`config.mk`:
```
export PLATFORM = ihp-sg13g2
export DESIGN_NAME = instr_program_loader
export DESIGN_NICKNAME = d
export VERILOG_FILES = /design/src/rtl/isa_defs_pkg.sv /design/src/rtl/instr_program_loader_encoder.sv /design/src/rtl/instr_program_loader.sv
export SDC_FILE = /design/constraint.sdc
export NUM_CORES = 1
export LEC_CHECK = 0
export CORE_ASPECT_RATIO = 2
export CORE_UTILIZATION = 60
export CTS_CLUSTER_SIZE = 4
export DETAILED_ROUTE_END_ITERATION = 10
export DONT_BUFFER_PORTS = 1
export PLACE_DENSITY = 0.8
export SETUP_SLACK_MARGIN = 0.1
export SLEW_MARGIN = 15
export SYNTH_ARGS = -nofsm -noshare
export SYNTH_HDL_FRONTEND = slang
export SYNTH_HIERARCHICAL = 1
export SYNTH_SLANG_ARGS = --single-unit
export TNS_END_PERCENT = 5
```
`constraint.sdc`:
```
create_clock -name clk -period 1.6 [get_ports clk]
set_input_delay 0.08 -clock clk [delete_from_list [all_inputs] [get_ports clk]]
set_output_delay 0.08 -clock clk [all_outputs]
set_load 0.03 [all_outputs]
```
`src/rtl/isa_defs_pkg.sv`:
```
// rtl/isa_defs_pkg.sv - ISA field layout, opcodes, extract/pack helpers and loader FSM states
package isa_defs_pkg;

    localparam int OPCODE_W   = 4;
    localparam int REG_ADDR_W = 4;
    localparam int IMM_W      = 16;

    localparam logic [OPCODE_W-1:0] OPC_NOP   = 4'h0;
    localparam logic [OPCODE_W-1:0] OPC_ADD   = 4'h1;
    localparam logic [OPCODE_W-1:0] OPC_SUB   = 4'h2;
    localparam logic [OPCODE_W-1:0] OPC_ADDI  = 4'h3;
    localparam logic [OPCODE_W-1:0] OPC_LOAD  = 4'h4;
    localparam logic [OPCODE_W-1:0] OPC_STORE = 4'h5;

    typedef enum logic [1:0] {
        ST_IDLE = 2'd0,
        ST_LOAD = 2'd1,
        ST_DONE = 2'd2
    } loader_state_e;

    // Word layout: [31:28] opcode, [27:24] rd / rd_or_rs2, [23:20] rs1,
    // [19:16] rs2 (R-type only), [15:0] imm16 (I-type only).
    function automatic logic [OPCODE_W-1:0] get_opcode(input logic [31:0] w);
        return w[31:28];
    endfunction

    function automatic logic [REG_ADDR_W-1:0] get_rtype_rd(input logic [31:0] w);
        return w[27:24];
    endfunction

    function automatic logic [REG_ADDR_W-1:0] get_rtype_rs1(input logic [31:0] w);
        return w[23:20];
    endfunction

    function automatic logic [REG_ADDR_W-1:0] get_rtype_rs2(input logic [31:0] w);
        return w[19:16];
    endfunction

    function automatic logic [REG_ADDR_W-1:0] get_itype_rd_or_rs2(input logic [31:0] w);
        return w[27:24];
    endfunction

    function automatic logic [REG_ADDR_W-1:0] get_itype_rs1(input logic [31:0] w);
        return w[23:20];
    endfunction

    function automatic logic signed [IMM_W-1:0] get_itype_imm(input logic [31:0] w);
        return w[15:0];
    endfunction

    function automatic logic [31:0] pack_rtype(input logic [OPCODE_W-1:0] op,
                                               input logic [REG_ADDR_W-1:0] rd,
                                               input logic [REG_ADDR_W-1:0] rs1,
                                               input logic [REG_ADDR_W-1:0] rs2);
        return {op, rd, rs1, rs2, 16'h0000};
    endfunction

    function automatic logic [31:0] pack_itype(input logic [OPCODE_W-1:0] op,
                                               input logic [REG_ADDR_W-1:0] rd_or_rs2,
                                               input logic [REG_ADDR_W-1:0] rs1,
                                               input logic [IMM_W-1:0] imm16);
        return {op, rd_or_rs2, rs1, 4'h0, imm16};
    endfunction

endpackage

```
`src/rtl/instr_program_loader_encoder.sv`:
```
// rtl/instr_program_loader_encoder.sv - combinational field-set to instruction-word encoder
module instr_encoder
    import isa_defs_pkg::*;
(
    input  logic [OPCODE_W-1:0]   opcode,
    input  logic [REG_ADDR_W-1:0] rd,
    input  logic [REG_ADDR_W-1:0] rs1,
    input  logic [REG_ADDR_W-1:0] rs2,
    input  logic [IMM_W-1:0]      imm16,
    output logic [31:0]           word,
    output logic                  bad_opcode
);

    // Pick the packing by opcode; unknown opcodes collapse to a bare NOP
    always_comb begin
        word       = {OPC_NOP, 28'h0};
        bad_opcode = 1'b0;
        case (opcode)
            OPC_ADD, OPC_SUB:   word = pack_rtype(opcode, rd, rs1, rs2);
            OPC_ADDI, OPC_LOAD: word = pack_itype(opcode, rd, rs1, imm16);
            OPC_STORE:          word = pack_itype(opcode, rs2, rs1, imm16);
            OPC_NOP:            word = {OPC_NOP, 28'h0};
            default:            bad_opcode = 1'b1;
        endcase
    end

endmodule

```
`src/rtl/instr_program_loader.sv`:
```
// rtl/instr_program_loader.sv - streams field sets into consecutive instruction-memory words
module instr_program_loader
    import isa_defs_pkg::*;
#(
    parameter int IMEM_DEPTH = 256,
    parameter int ADDR_W     = $clog2(IMEM_DEPTH)
) (
    input  logic                  clk,
    input  logic                  rst_n,
    input  logic                  start,
    input  logic                  s_valid,
    output logic                  s_ready,
    input  logic                  s_last,
    input  logic [OPCODE_W-1:0]   s_opcode,
    input  logic [REG_ADDR_W-1:0] s_rd,
    input  logic [REG_ADDR_W-1:0] s_rs1,
    input  logic [REG_ADDR_W-1:0] s_rs2,
    input  logic [IMM_W-1:0]      s_imm16,
    output logic                  imem_we,
    output logic [ADDR_W-1:0]     imem_addr,
    output logic [31:0]           imem_wdata,
    output logic                  busy,
    output logic                  done,
    output logic [ADDR_W:0]       word_count,
    output logic                  err_overflow,
    output logic                  err_bad_opcode
);

    localparam logic [ADDR_W:0] DEPTH_C = (ADDR_W + 1)'(IMEM_DEPTH);
    localparam logic [ADDR_W:0] ONE_C   = {{ADDR_W{1'b0}}, 1'b1};

    loader_state_e     state_q, state_d;
    logic [ADDR_W:0]   word_count_q, word_count_d;
    logic              we_q, we_d;
    logic [ADDR_W-1:0] addr_q, addr_d;
    logic [31:0]       wdata_q, wdata_d;
    logic              done_q, done_d;
    logic              err_ovf_q, err_ovf_d;
    logic              err_bad_q, err_bad_d;

    logic [31:0] enc_word;
    logic        enc_bad;
    logic        full;
    logic        accept;

    instr_encoder u_enc (
        .opcode     (s_opcode),
        .rd         (s_rd),
        .rs1        (s_rs1),
        .rs2        (s_rs2),
        .imm16      (s_imm16),
        .word       (enc_word),
        .bad_opcode (enc_bad)
    );

    // Ready depends only on state and fill level so it never loops through s_valid
    always_comb begin
        full    = (word_count_q >= DEPTH_C);
        s_ready = (state_q == ST_LOAD) && !full;
        accept  = s_valid && s_ready;
    end

    // Next-state, counter and write-port computation
    always_comb begin
        state_d      = state_q;
        word_count_d = word_count_q;
        we_d         = 1'b0;
        addr_d       = addr_q;
        wdata_d      = wdata_q;
        done_d       = 1'b0;
        err_ovf_d    = err_ovf_q;
        err_bad_d    = err_bad_q;
        case (state_q)
            ST_IDLE: begin
                if (start) begin
                    state_d      = ST_LOAD;
                    word_count_d = '0;
                    err_ovf_d    = 1'b0;
                    err_bad_d    = 1'b0;
                end
            end
            ST_LOAD: begin
                if (accept) begin
                    we_d         = 1'b1;
                    addr_d       = word_count_q[ADDR_W-1:0];
                    wdata_d      = enc_word;
                    word_count_d = word_count_q + ONE_C;
                    if (enc_bad) err_bad_d = 1'b1;
                    if (s_last) begin
                        state_d = ST_DONE;
                        done_d  = 1'b1;
                    end
                end else if (s_valid && full) begin
                    err_ovf_d = 1'b1;
                end
            end
            ST_DONE: state_d = ST_IDLE;
            default: state_d = ST_IDLE;
        endcase
    end

    // State and registered outputs; reset drops any pending write
    always_ff @(posedge clk or negedge rst_n) begin
        if (!rst_n) begin
            state_q      <= ST_IDLE;
            word_count_q <= '0;
            we_q         <= 1'b0;
            addr_q       <= '0;
            wdata_q      <= '0;
            done_q       <= 1'b0;
            err_ovf_q    <= 1'b0;
            err_bad_q    <= 1'b0;
        end else begin
            state_q      <= state_d;
            word_count_q <= word_count_d;
            we_q         <= we_d;
            addr_q       <= addr_d;
            wdata_q      <= wdata_d;
            done_q       <= done_d;
            err_ovf_q    <= err_ovf_d;
            err_bad_q    <= err_bad_d;
        end
    end

    // Output drive from registers
    always_comb begin
        imem_we        = we_q;
        imem_addr      = addr_q;
        imem_wdata     = wdata_q;
        done           = done_q;
        busy           = (state_q != ST_IDLE);
        word_count     = word_count_q;
        err_overflow   = err_ovf_q;
        err_bad_opcode = err_bad_q;
    end

endmodule
```
== Word level (Yosys, flattened, before mapping) ==
Index checks and enable logic that the tools add are counted.

* $add $sub $neg: 1
* Magnitude comparators: 1
* Equality and inequality tests: 12
* Multiplexer cells: 20
* Reduce and logical (&&, ||, !) cells: 16

{| class="wikitable"
|+ Operators by type and width
! cell !! number
|-
| $pmux 32 s3 || 1
|-
| $mux 9 || 2
|-
| $pmux 9 s2 || 1
|-
| $mux 1 || 10
|-
| $ne 2x2->1 const B || 5
|-
| $add 9x1->9 const B || 1
|-
| $ge 9x9->1 const B || 1
|-
| $eq 4x2->1 const B || 2
|-
| $eq 4x3->1 const B || 2
|-
| $reduce_and 4->1 || 2
|-
| $mux 2 || 3
|-
| $reduce_and 3->1 || 2
|-
| $reduce_or 6->1 || 1
|-
| $eq 4x1->1 const B || 1
|-
| $logic_not 4->1 || 1
|-
| $pmux 1 s2 || 2
|-
| $pmux 2 s2 || 1
|-
| $reduce_bool 2->1 || 2
|-
| $reduce_or 2->1 || 2
|-
| $logic_and 1x1->1 || 3
|-
| $eq 2x1->1 const B || 1
|-
| $logic_not 2->1 || 1
|-
| $ne 2x1->1 const B || 1
|-
| $reduce_and 2->1 || 1
|-
| $logic_not 1->1 || 1
|}

* Register bits after elaboration: 55
* Bits of input ports: 37
* Output and inout port bits: 55
* Word-level logic and storage cells: 58

== Longest topological paths before layout ==
Gate-level depths: netlist (run 1).

* Word-level depth: 6
* Mapped depth: 6

== Cells and area by module ==
Netlist (run 1), hierarchy kept.

{| class="wikitable"
|+ Modules (own cells, without submodules)
! module !! instances !! cells each !! area an instance (sq um)
|-
| instr_program_loader || 1 || 155 || 4,008.0
|-
| instr_encoder || 1 || 60 || 664.1
|}

== Worst setup path after synthesis (run 1) ==
No wires, ideal clock.

* Path kind: register -> register
* From: reg word_count_q[0], in the netlist word_count[0]
* To: reg word_count_q[8], in the netlist word_count[8]
* Library setup time: 0.125 ns
* Data arrival time: 0.847 ns
* Required time: 1.475 ns
* Slack: 0.628 ns
* Stages on the path, launching flop included: 5
* Buffers on the path: 0
* Clock period less this slack: 0.972 ns
* Cells stage by stage: dfrbpq_1 > nand3_1 > nor3_2 > nand4_1 > a21oi_1

* Longest elaborated chain between the ends: 6

{| class="wikitable"
|+ RTL lines
! what !! line !! RTL
|-
| start: declaration || instr_program_loader.sv:33 || <nowiki>logic [ADDR_W:0] word_count_q, word_count_d;</nowiki>
|-
| start signal: assignment || instr_program_loader.sv:115 || <nowiki>word_count_q <= word_count_d;</nowiki>
|-
| $ge 9x9->1 || instr_program_loader.sv:58 || <nowiki>full = (word_count_q >= DEPTH_C);</nowiki>
|-
| $logic_not 1->1 || instr_program_loader.sv:59 || <nowiki>s_ready = (state_q == ST_LOAD) && !full;</nowiki>
|-
| $logic_and 1x1->1 || instr_program_loader.sv:59 ||
|-
| $logic_and 1x1->1 || instr_program_loader.sv:60 || <nowiki>accept = s_valid && s_ready;</nowiki>
|-
| $ne 2x2->1 (no line) || n/a ||
|-
| $reduce_and 3->1 (no line) || n/a ||
|}

Several ways; a longest one is shown, not always the timed one. The select of a mux whose other input is x is not followed.
A chain may end at the register's enable or synchronous reset.

== Worst setup path in the final report (run 1) ==
* From: reg word_count_q[8], in the netlist word_count[8]
* To: reg wdata_q[24], in the netlist imem_wdata[24]

* Longest elaborated chain between the ends: 5

{| class="wikitable"
|+ RTL lines
! what !! line !! RTL
|-
| $ge 9x9->1 || instr_program_loader.sv:58 ||
|-
| $logic_not 1->1 || instr_program_loader.sv:59 ||
|-
| $logic_and 1x1->1 || instr_program_loader.sv:59 ||
|-
| $logic_and 1x1->1 || instr_program_loader.sv:60 ||
|-
| $reduce_and 2->1 (no line) || n/a ||
|-
| end signal: assignment || instr_program_loader.sv:118 || <nowiki>wdata_q <= wdata_d;</nowiki>
|-
| end: declaration || instr_program_loader.sv:36 || <nowiki>logic [31:0] wdata_q, wdata_d;</nowiki>
|}

No other way between the ends.

==> summary.md, run 1 <==
| Metric | Value |
|---|---|
| FF+latch count, synth | `between 50 and 60` |
| Syn Inst Count | `~220` |
| Area growth syn-to-layout | `3.50%` |
| WL Metal2 | `5160 um` |
| # diodes | `0` |
| Fraction of the mapped netlist area in compound gates | `0.0447` |
| Max VDD drop | `3880 uV` |
| # Post-CTS Setup Buffers | `0` |
| Slew Viols, Final | `0` |
| Critical Path RT | `between 1.5 and 2 ns` |
| Num CTS Buffers | `9` |
| DR vias | `1632` |
| # DRC | `0` |
| Die Area | `roughly 16000 um2` |
| Post-route cell area | `between 4000 and 5000 um2` |
| Cts hold-fix bufs | `2` |
| Ys Warns | `4` |
| Cell Area, Synth | `4670 um2` |
| Run status | `finished with violations` |
| Overflow after GRT | `0` |
| CTS tree | `built` |
| Iteration-0 DRC Markers | `84` |
| Fmax | `slightly below 800 MHz` |
| Post-CTS Resized | `0` |
| CP Launch Type | `flop` |
| Layout cell share with drive strength beyond 1 | `0.105` |
| Leakage | `roughly 200 nW` |
| Dominant cell type by area after synthesis | `dfrbpq_1` |
| Crit path kind | `flop to flop` |
| CTS sink count | `55` |
| Tapcell Cnt | `0` |
| Clock transition at the registers of the reported paths | `approximately 0.05 ns` |
| Placed Area | `between 4000 and 5000 um2` |
| Metal3 routed WL | `roughly 3300 um` |
| Main combinational cell family by area after synthesis | `multiplexers` |
| Skew final | `around 0.0035 ns` |
| Detailed Place HPWL | `6880 um` |
| Metal2 usage | `0.240` |
| Worst Path Arrival | `roughly 1.4 ns` |
| PortBufs | `0` |
| Clock Latency Late Sink | `between 0.2 and 0.25 ns` |
| Synth Area per Inst | `21.7 um2` |
| Drt wl/cell | `approximately 38 um` |
| Largest net degree at the start of global routing | `56` |
| Sequential cell area | `approximately 2700 um2` |
| Leading post-synthesis cells by cell area | `dfrbpq_1 58%, mux2_1 15%, and2_1 5.0%, a21oi_1 2.1%, mux2_2 1.7%` |
| Clk root buf | `buf_4` |
| RSZ-0062 raised after global routing | `no` |
| Most used DFF post-synth | `dfrbpq_1` |
| Max-fanout violation count | `1` |
| Failing checks | `max-fanout violations` |
| Synth cell types | `34` |
| Critical Path Fanout Max | `8` |
| First-pass GRT wire length | `about 13000 um` |
| HP Class | `input port to flop` |
| Tmin final | `between 1 and 1.5 ns` |
| GP Congestion | `0.568` |
| Most frequent cells in the layout | `55 x dfrbpq_1, 39 x mux2_1, 26 x and2_1` |
| Initial antenna violation count | `0` |
| Post-synth net total | `between 200 and 300` |
| Non-filler cells, final | `approximately 230` |
| Xor-xnor portion of the synthesized cell area | `0.0124` |
| Initial core utilization | `0.624` |
| Final hold vios | `0` |
| Pwr Density | `between 800 and 900 nW/um2` |
| All-layer global routing usage | `0.0821` |
| Metal4 routed WL | `around 260 um` |
| Setup Total Neg Slack | `0 ns` |
| Final worst-path cycle share | `0.809` |
| Metal3 Resource Use GR | `0.102` |
| # IOs | `92` |
| Layer with the highest usage | `Metal2` |
| Core Box Area | `7490 um2` |
| Vias per inst | `roughly 7.1` |
| Crit path capture type | `flop` |
| Max Cap Viol | `0` |
| GR Util Metal4 | `0.00278` |
| Post-synthesis simple-gate area fraction | `0.149` |
| H-tree Lvls | `3` |
| Clock Path Buffers | `2` |
| Multi-input gate area | `roughly 1700 um2` |
| Post-synth top area share | `0.577` |
| Detailed Routing Iterations Pass 1 | `4` |
| Post-synthesis sequential area ratio | `0.577` |
| Die height | `about 160 um` |
| Nets | `267` |
| Inst Count DP | `~210` |
| Tightest Pin Transition | `0.285 ns` |
| Final setup violation count | `0` |
| Fill cells | `336` |
| ANT nets after route | `0` |
| Commonest non-fill, non-tap cell in the layout | `dfrbpq_1` |
| Vias in the first global route | `between 1500 and 2000` |
| Max_slew headroom | `0.886` |
| Die width | `approximately 97 um` |
| Post-synthesis mux area share | `0.169` |
| Final wirelength | `8720 um` |
| Row cnt | `32` |
[where the power goes]
group          internal, W  switching (W)
logic             0.000357       0.000268
registers          0.00235       0.000511
clock network     0.000209       0.000266
total              0.00292        0.00104
[metal layers]
layer / part of all wire / vias up
Metal4: 0.030 / 0
Metal2: 0.59 / 778
Metal5: 0 / -
Metal1: - / 804
Metal3: 0.38 / 50
[registers in the layout, indices dropped and copies added, names as in the netlist]
register,cells
done,1
word_count,9
imem_we,1
imem_addr,8
imem_wdata,32
err_bad_opcode,1
err_overflow,1
state_q,2
[worst max-delay path, stage by stage, from the launching register on]
cell and delay (ns):
dfrbpq_1 0.28, nor2b_2 0.15, nand2_2 0.15, inv_2 0.12, buf_1 0.25, mux2_1 0.22
[cell usage after synthesis (3+ instances only)]
cell,n
nor3_1,4
nand3_1,5
inv_1,7
mux2_2,4
o21ai_1,5
dfrbpq_1,55
a21o_1,3
and2_1,26
a21oi_1,11
buf_8,3
nor2_1,11
buf_4,3
nand3b_1,5
mux2_1,39
nand2b_1,4
nand2_1,6
[worst paths after layout]
| kind | to | slack, ns | cells past startpoint | from |
|---|---|---|---|---|
| setup reg to reg | imem_wdata[24] | 0.31 | 5 | word_count[8] |
| hold reg to reg | err_overflow | 0.36 | 2 | state_q[0] |
| max in group asynchronous | imem_addr[6] | 1.48 | 1 | rst_n |
| setup / recovery | imem_wdata[24] | 0.31 | 5 | word_count[8] |
| min in group asynchronous | imem_wdata[9] | 0.08 | 1 | rst_n |
| hold / removal | imem_wdata[26] | 0.02 | 2 | s_opcode[3] |
[kinds of logic (layout without fill, tap and decap cells)]
group,count (synthesis),after routing
buffers and inverters,17,31
muxes,43,43
xor gates and xnor gates,4,4
other,1,1
AOI/OAI and AO/OA,21,21
and+or+nand+nor,74,74
DFF,55,55
[layout make-up]
| type | instances | share of cell area |
|---|---|---|
| Sequential cell | 55 | 0.557 |
| Multi-Input combinational cell | 142 | 0.362 |
| Timing Repair Buffer | 13 | 0.0420 |
| Clock buffer | 9 | 0.0270 |
| Inverter | 8 | 0.00938 |
| Tie cell | 1 | 0.00150 |
| Clock inverter | 1 | 0.00113 |
[per-stage QoR]
| step | hold slack (ns) | setup WS (ns) | total power [W] | util |
|---|---|---|---|---|
| 2_1_floorplan | 0.167 | 0.628 | 0.00333 | - |
| 3_3_place_gp | 0.170 | 0.421 | 0.00347 | 0.613 |
| 3_5_place_dp | 0.170 | 0.336 | 0.00350 | 0.613 |
| 4_1_cts | -0.0419 | 0.317 | 0.00397 | 0.635 |
| 5_1_grt | 0.00230 | 0.205 | 0.00412 | 0.646 |
| 6_report | 0.0155 | 0.306 | 0.00396 | 0.646 |
(Power assumes the default switching activity.)
==> inputs of run 2 (changes only) <==
==> constraint.sdc (replaced) <==
create_clock -name clk -period 1.3 [get_ports clk]
set_input_delay 0.065 -clock clk [delete_from_list [all_inputs] [get_ports clk]]
set_output_delay 0.065 -clock clk [all_outputs]
set_load 0.03 [all_outputs]
==> run 2 against run 1 <==
  * The run still ends with max-fanout violations unresolved
  * Non-clock buffer count rose by 18
  * Sequential cell count unchanged
  * Highest routed layer unchanged
  * First-iteration DRC count grew 33%
  * Hold slack worse by 0.0011 ns
  * Die area did not move
  * Clock skew rose by 0.0023 ns
  * Routed wire length increased by 1.3%
  * Clock power is 26% higher
  * Combinational power up 44%
  * Sequential share of layout area is 2.4 points lower
  * Core utilization is 2.9 points higher
  * Via count rose by 4.4%
==> summary.md, run 2 (same netlist as run 1, synthesis figures left out) <==
| Metric | Value |
|---|---|
| Placed Area | `4660 um2 (+1.6%)` |
| DR vias | `1703 (+4.4%)` |
| Max FFs per register | `32 (unchanged)` |
| CTS sink count | `55 (unchanged)` |
| # diodes | `0 (unchanged)` |
| RSZ-0062 raised after global routing | `no` |
| Drt wl/cell | `35.8 um (-6.1%)` |
| Tapcell Cnt | `0 (unchanged)` |
| WL Metal2 | `5140 um (-0.39%)` |
| Hold WS | `0.0144 ns (-0.00106 ns)` |
| # DRC | `0 (unchanged)` |
| Overflow after GRT | `0 (unchanged)` |
| Iteration-0 DRC Markers | `112 (+33%)` |
| HP Class | `input port to flop` |
| Crit path capture type | `flop` |
| Final wirelength | `8830 um (+1.3%)` |
| Layout cell share with drive strength beyond 1 | `0.113 (+0.00856)` |
| Leakage | `188 nW (-5.2%)` |
| Clock Path Buffers | `2 (unchanged)` |
| Setup Total Neg Slack | `0 ns (unchanged)` |
| Commonest non-fill, non-tap cell in the layout | `dfrbpq_1` |
| Max VDD drop | `7050 uV (+82%)` |
| Initial core utilization | `0.624 (unchanged)` |
| H-tree Lvls | `3 (unchanged)` |
| CP Launch Type | `flop` |
| Initial antenna violation count | `0 (unchanged)` |
| Critical Path Fanout Max | `7 (-1)` |
| Skew final | `0.00577 ns (+0.00232 ns)` |
| Crit path kind | `flop to flop` |
| Pwr Density | `980 nW/um2 (+20%)` |
| Clock Latency Late Sink | `0.24 ns (about the same)` |
| Clock transition at the registers of the reported paths | `0.05 ns (about the same)` |
| Max-fanout violation count | `1 (unchanged)` |
| ANT nets after route | `0 (unchanged)` |
| Most frequent cells in the layout | `55 x dfrbpq_1, 39 x mux2_1, 26 x and2_1` |
| Die height | `160 um (unchanged)` |
| First-pass GRT wire length | `12900 um (-1.7%)` |
| Worst Path Arrival | `1.23 ns (-0.18 ns)` |
| Num CTS Buffers | `9 (unchanged)` |
| Metal4 routed WL | `334 um (+29%)` |
| Metal3 routed WL | `3360 um (+1.7%)` |
| Post-Place Setup Slack | `0.0954 ns (-0.240 ns)` |
| Slew Viols, Final | `0 (unchanged)` |
| Die width | `97.4 um (unchanged)` |
| All-layer global routing usage | `0.0811 (-0.00101)` |
| # IOs | `92 (unchanged)` |
| Clk root buf | `buf_4` |
| PortBufs | `0 (unchanged)` |
| Max_slew headroom | `0.884 (-0.00206)` |
| Max Cap Viol | `0 (unchanged)` |
| GP Congestion | `0.551 (-3.1%)` |
| Core Box Area | `7490 um2 (unchanged)` |
| Failing checks | `max-fanout violations` |
| Final setup violation count | `0 (unchanged)` |
| Final hold vios | `0 (unchanged)` |
| Die Area | `15600 um2 (unchanged)` |
| Tmin final | `1.12 ns (-0.172 ns)` |
| Top routing layer used | `Metal4` |
| Area growth syn-to-layout | `8.12%` |
| Detailed Routing Iterations Pass 1 | `4 (unchanged)` |
| Detailed Place HPWL | `6810 um (-1.0%)` |
| Setup WS post-layout | `0.178 ns (-0.128 ns)` |
| CTS tree | `built` |
| Final worst-path cycle share | `0.863 (+0.0546)` |
| Nets | `285 (+6.7%)` |
| Post-route cell area | `5050 um2 (+4.5%)` |
| Fmax | `891 MHz (+15%)` |
| Largest net degree at the start of global routing | `56 (unchanged)` |
| Run status | `finished with violations` |
| Tightest Pin Transition | `0.290 ns (+0.00516 ns)` |
| Row cnt | `32 (unchanged)` |
| Vias in the first global route | `1650 (+2.5%)` |
| Vias per inst | `6.89 (-3.3%)` |
| Critical Path RT | `1.41 ns (-0.31 ns)` |
==> run 2: worst max-delay path, stage by stage (launching register included) <==
cell	delay, ns
dfrbpq_1	0.24
nor2b_2	0.17
nand2_2	0.10
buf_4	0.11
buf_1	0.15
a21o_1	0.14
a22oi_1	0.08
==> run 2: worst paths after layout <==
| kind | startpoint | to | slack, ns | cells past startpoint |
|---|---|---|---|---|
| max | state_q[0] | word_count[7] | 0.18 | 6 |
| min | s_opcode[0] | imem_wdata[28] | 0.01 | 3 |
| max reg2reg | state_q[0] | word_count[7] | 0.18 | 6 |
| min reg2reg | state_q[0] | err_overflow | 0.35 | 2 |
| max in group asynchronous | rst_n | imem_wdata[23] | 1.20 | 1 |
| min in group asynchronous | rst_n | imem_wdata[4] | 0.06 | 1 |
==> run 2: where the power goes <==
part           switching, W  internal [W]
registers          0.000562       0.00290
logic              0.000406      0.000491
clock network      0.000341      0.000258
total               0.00131       0.00364
==> run 2: final cells by class <==
| cell class | count | area [um2] |
|---|---|---|
| clock buffers | 9 | 131 |
| repair buffers | 31 | 415 |
| inverters | 8 | 49.0 |
| flip-flops and latches | 55 | 2690 |
| tie cells | 1 | 7.26 |
| fillers | 327 | 2440 |
| multi-input cells | 142 | 1750 |
| clock inverters | 1 | 5.44 |
==> run 2: per-stage QoR <==
step | power (W) | cells | util
3_3_place_gp | 0.00429 | 223 | 0.623
3_5_place_dp | 0.00433 | 223 | 0.623
5_1_grt | 0.00515 | 247 | 0.674
6_report | 0.00495 | 247 | 0.674
2_1_floorplan | 0.00409 | 215 | -
4_1_cts | 0.00493 | 238 | 0.652
==> run 2: timing repair <==
| action | 4_1_cts | 5_1_grt |
|---|---|---|
| endpoints found under the hold margin | 65 | 61 |
| gates cloned | 0 | 0 |
| endpoints found under the setup margin | 2 | 26 |
| resized for setup | 1 | 1 |
| setup buffers | 0 | 2 |
| hold buffers | 5 | 7 |
| pin swaps | 0 | 0 |
==> run 2: routing by layer <==
metal / vias up / track usage
Metal4: 0 / 0
Metal1: 841 / -
Metal3: 56 / 0.105
Metal2: 806 / 0.234
Metal5: - / 0
==> inputs of run 3 (changes only) <==
--- a/config.mk
+++ b/config.mk
@@ -5,6 +5,7 @@
 export SDC_FILE = /design/constraint.sdc
 export NUM_CORES = 1
 export LEC_CHECK = 0
+export ABC_AREA = 1
 export CORE_ASPECT_RATIO = 2
 export CORE_UTILIZATION = 60
 export CTS_CLUSTER_SIZE = 4
==> run 3 against run 2 <==
  * The run still ends with max-fanout violations unresolved
  * Critical path depth is the same
  * Synthesized area grew 2.8%
  * Non-clock buffer count shrank 9
  * Design area shrank 2.4%
  * Total power grew 2.7%
  * Routed wire length shrank 11%
  * Via count shrank 4.3%
  * Combinational power shrank 1%
  * Core utilization shrank 4.6 points
==> summary.md, run 3 <==
| Metric | Value |
|---|---|
| Commonest non-fill, non-tap cell in the layout | `dfrbpq_1` |
| Most frequent cells in the layout | `55 x dfrbpq_1, 34 x mux2_1, 33 x nand2_1` |
| Nets | `304 (+6.7%)` |
| Tmin final | `1.12 ns (-0.00558 ns)` |
| Final worst-path cycle share | `0.859 (-0.00429)` |
| CP max stage cell | `dlygate4sd3_1` |
| Inst Count DP | `250 (+12%)` |
| CP Launch Type | `flop` |
| Total power | `0.00509 W (+2.7%)` |
| Fmax | `896 MHz (+0.50%)` |
| # Post-CTS Setup Buffers | `0 (unchanged)` |
| Fill cells | `389 (+19%)` |
| All-layer global routing usage | `0.0712 (-0.00990)` |
| Row cnt | `33 (+3.1%)` |
| Crit path capture type | `flop` |
| Setup Total Neg Slack | `0 ns (unchanged)` |
| DR vias | `1629 (-4.3%)` |
| Max Cap Viol | `0 (unchanged)` |
| Ys Warns | `4 (unchanged)` |
| Final hold vios | `0 (unchanged)` |
| RSZ-0062 raised after global routing | `no` |
| Critical Path Fanout Max | `8 (+1)` |
| Slowest stage delay, CP | `0.38 ns (+0.14 ns)` |
| Die width | `98.3 um (+0.90%)` |
| H-tree Lvls | `3 (unchanged)` |
| Tightest Pin Transition | `0.274 ns (-0.0160 ns)` |
| Final wirelength | `7900 um (-11%)` |
| Leakage | `211 nW (+12%)` |
| Max VDD drop | `7250 uV (+2.8%)` |
| Synth cell types | `23 (-32%)` |
| Pwr Density | `1030 nW/um2 (+5.3%)` |
| ANT nets after route | `0 (unchanged)` |
| Tapcell Cnt | `0 (unchanged)` |
| Layout cell share with drive strength beyond 1 | `0.139 (+0.0257)` |
| # IOs | `92 (unchanged)` |
| Detailed Routing Iterations Pass 1 | `4 (unchanged)` |
| Hold Path Depth | `2 (-1)` |
| Vias in the first global route | `1556 (-5.7%)` |
| Hold WS | `0.0112 ns (-0.00318 ns)` |
| R2R setup slack | `0.18 ns (about the same)` |
| Critical path's most frequent cell | `nand2_2` |
| Post-synthesis sequential area ratio | `0.561 (-0.0159)` |
| Cts hold-fix bufs | `2 (-3)` |
| Die height | `162 um (+1.1%)` |
| Psw | `0.00140 W (+6.8%)` |
| CTS sink count | `55 (unchanged)` |
| Clk root buf | `buf_4` |
| Die Area | `15900 um2 (+2.0%)` |
| Worst Path Arrival | `1.24 ns (about the same)` |
| Switching Share | `0.275 (+0.0105)` |
| Non-filler cells, final | `266 (+7.7%)` |
| CP top delay family | `buffers and inverters` |
| Final setup violation count | `0 (unchanged)` |
| # DRC | `0 (unchanged)` |
| Clock Latency Late Sink | `0.24 ns (about the same)` |
| Clock transition at the registers of the reported paths | `0.05 ns (about the same)` |
| Overflow after GRT | `0 (unchanged)` |
| Post-synth top area share | `0.561 (-0.0159)` |
| GP Congestion | `0.524 (-4.9%)` |
| Cell Area, Synth | `4800 um2 (+2.8%)` |
| CP Buf/Inv Count | `2 (unchanged)` |
| Setup WS post-layout | `0.183 ns (+0.00558 ns)` |
| Num CTS Buffers | `9 (unchanged)` |
| Failing checks | `max-fanout violations` |
| R2R depth | `6 (unchanged)` |
| Max-fanout violation count | `1 (unchanged)` |
| Clock share of power | `0.115 (-0.006)` |
| # diodes | `0 (unchanged)` |
| HP Class | `input port to flop` |
| Largest net degree at the start of global routing | `56 (unchanged)` |
| Leading cell types by count after synthesis | `55 x dfrbpq_1, 34 x mux2_1, 33 x nand2_1` |
| Critical Path RT | `1.42 ns (about the same)` |
| Drt wl/cell | `29.7 um (-17%)` |
| Sequential power share | `0.711 (+0.013)` |
| Post-CTS Resized | `0 (-1)` |
| Run status | `finished with violations` |
| Dominant cell type by area after synthesis | `dfrbpq_1` |
| Initial antenna violation count | `0 (unchanged)` |
| Pint | `0.00369 W (+1.3%)` |
| Most used DFF post-synth | `dfrbpq_1` |
| Syn Inst Count | `243 (+13%)` |
| Crit-path cells | `inv_4 -> nand2_2 -> nor2_2 -> nand2_2 -> nor2b_1 -> dlygate4sd3_1` |
| CTS tree | `built` |
| First-pass GRT wire length | `11500 um (-11%)` |
| Post-synth net total | `280 (+11%)` |
| Initial core utilization | `0.613 (-0.0113)` |
| Max_slew headroom | `0.891 (+0.00640)` |
| Worst path depth | `6 (unchanged)` |
| Skew final | `0.00519 ns (-0.000580 ns)` |
| Post-Place Setup Slack | `0.237 ns (+0.142 ns)` |
| Leading post-synthesis cells by cell area | `dfrbpq_1 56%, mux2_1 13%, nand2_1 5.0%, buf_16 4.7%, nor2b_1 3.8%` |
| Comb power frac | `0.174 (-0.007)` |
| FF+latch count, synth | `55 (unchanged)` |
| PortBufs | `0 (unchanged)` |
| Vias per inst | `6.12 (-11%)` |
| Core Box Area | `7840 um2 (+4.7%)` |
| Synth Area per Inst | `19.8 um2 (-9.0%)` |
| Iteration-0 DRC Markers | `107 (-4.5%)` |
| Max FFs per register | `32 (unchanged)` |
| Slew Viols, Final | `0 (unchanged)` |
| Count leader, synth | `dfrbpq_1` |
| Detailed Place HPWL | `6320 um (-7.2%)` |
| Area growth syn-to-layout | `2.57%` |
| Clock Path Buffers | `2 (unchanged)` |
| Crit path kind | `flop to flop` |
[run 3: cell types whose count changed in the layout (fill, tap and decap cells not counted), moves of 7 or more]
| cell | delta |
|---|---|
| nand2_1 | +27 |
| nor2b_2 | +8 |
| nor2_1 | +8 |
| nor2b_1 | +19 |
| and2_1 | -26 |
| o21ai_1 | +7 |
| inv_1 | +14 |
[run 3: kinds of logic (layout without fill, tap and decap cells)]
kind of cell | count (synthesis) | count (layout) | share of synthesized area
flip-flops | 55 | 55 | 0.561
AND/OR/NAND/NOR | 101 | 101 | 0.183
AO/OA/AOI/OAI | 20 | 20 | 0.0389
multiplexers | 34 | 34 | 0.128
buffers and inverters | 32 | 55 | 0.0872
other | 1 | 1 | 0.00151
[run 3: metrics by stage]
| stage | instance area, um2 | utilization |
|---|---|---|
| after detailed placement | 4660 | 0.595 |
| final | 4930 | 0.628 |
| after global placement | 4660 | 0.595 |
| after floorplan | 4800 | - |
| after CTS | 4830 | 0.616 |
| after global routing | 4930 | 0.628 |
[run 3: worst paths after layout]
kind | endpoint | start
min in group asynchronous | err_overflow | rst_n
min | done | s_valid
max in group asynchronous | imem_wdata[12] | rst_n
min reg2reg | state_q[0] | state_q[0]
max | state_q[1] | state_q[1]
max reg2reg | state_q[1] | state_q[1]
[run 3: routing by layer]
metal | GRT usage | share of wire | wire length, um | vias to the layer above
Metal1 | - | - | - | 878
Metal5 | 0 | 0 | 0 | -
Metal3 | 0.0881 | 0.36 | 2820 | 34
Metal4 | 0 | 0.024 | 187 | 0
Metal2 | 0.210 | 0.62 | 4900 | 717
[run 3: cell type report]
cell class,instances,area [um2],share of cell area
tie cells,1,7.26,0.00147
clock inverters,1,5.44,0.00110
inverters,23,132,0.0269
multi-input cells,155,1680,0.342
clock buffers,9,131,0.0265
repair buffers,22,274,0.0556
flip-flops and latches,55,2690,0.547
[run 3: power groups by stage]
stage,Clock (W),Combinational (W),Sequential (W)
2_1_floorplan,0,0.000840,0.00358
3_3_place_gp,0,0.000827,0.00367
3_5_place_dp,0,0.000859,0.00367
4_1_cts,0.000594,0.000860,0.00364
5_1_grt,0.000658,0.000969,0.00367
6_report,0.000585,0.000885,0.00362
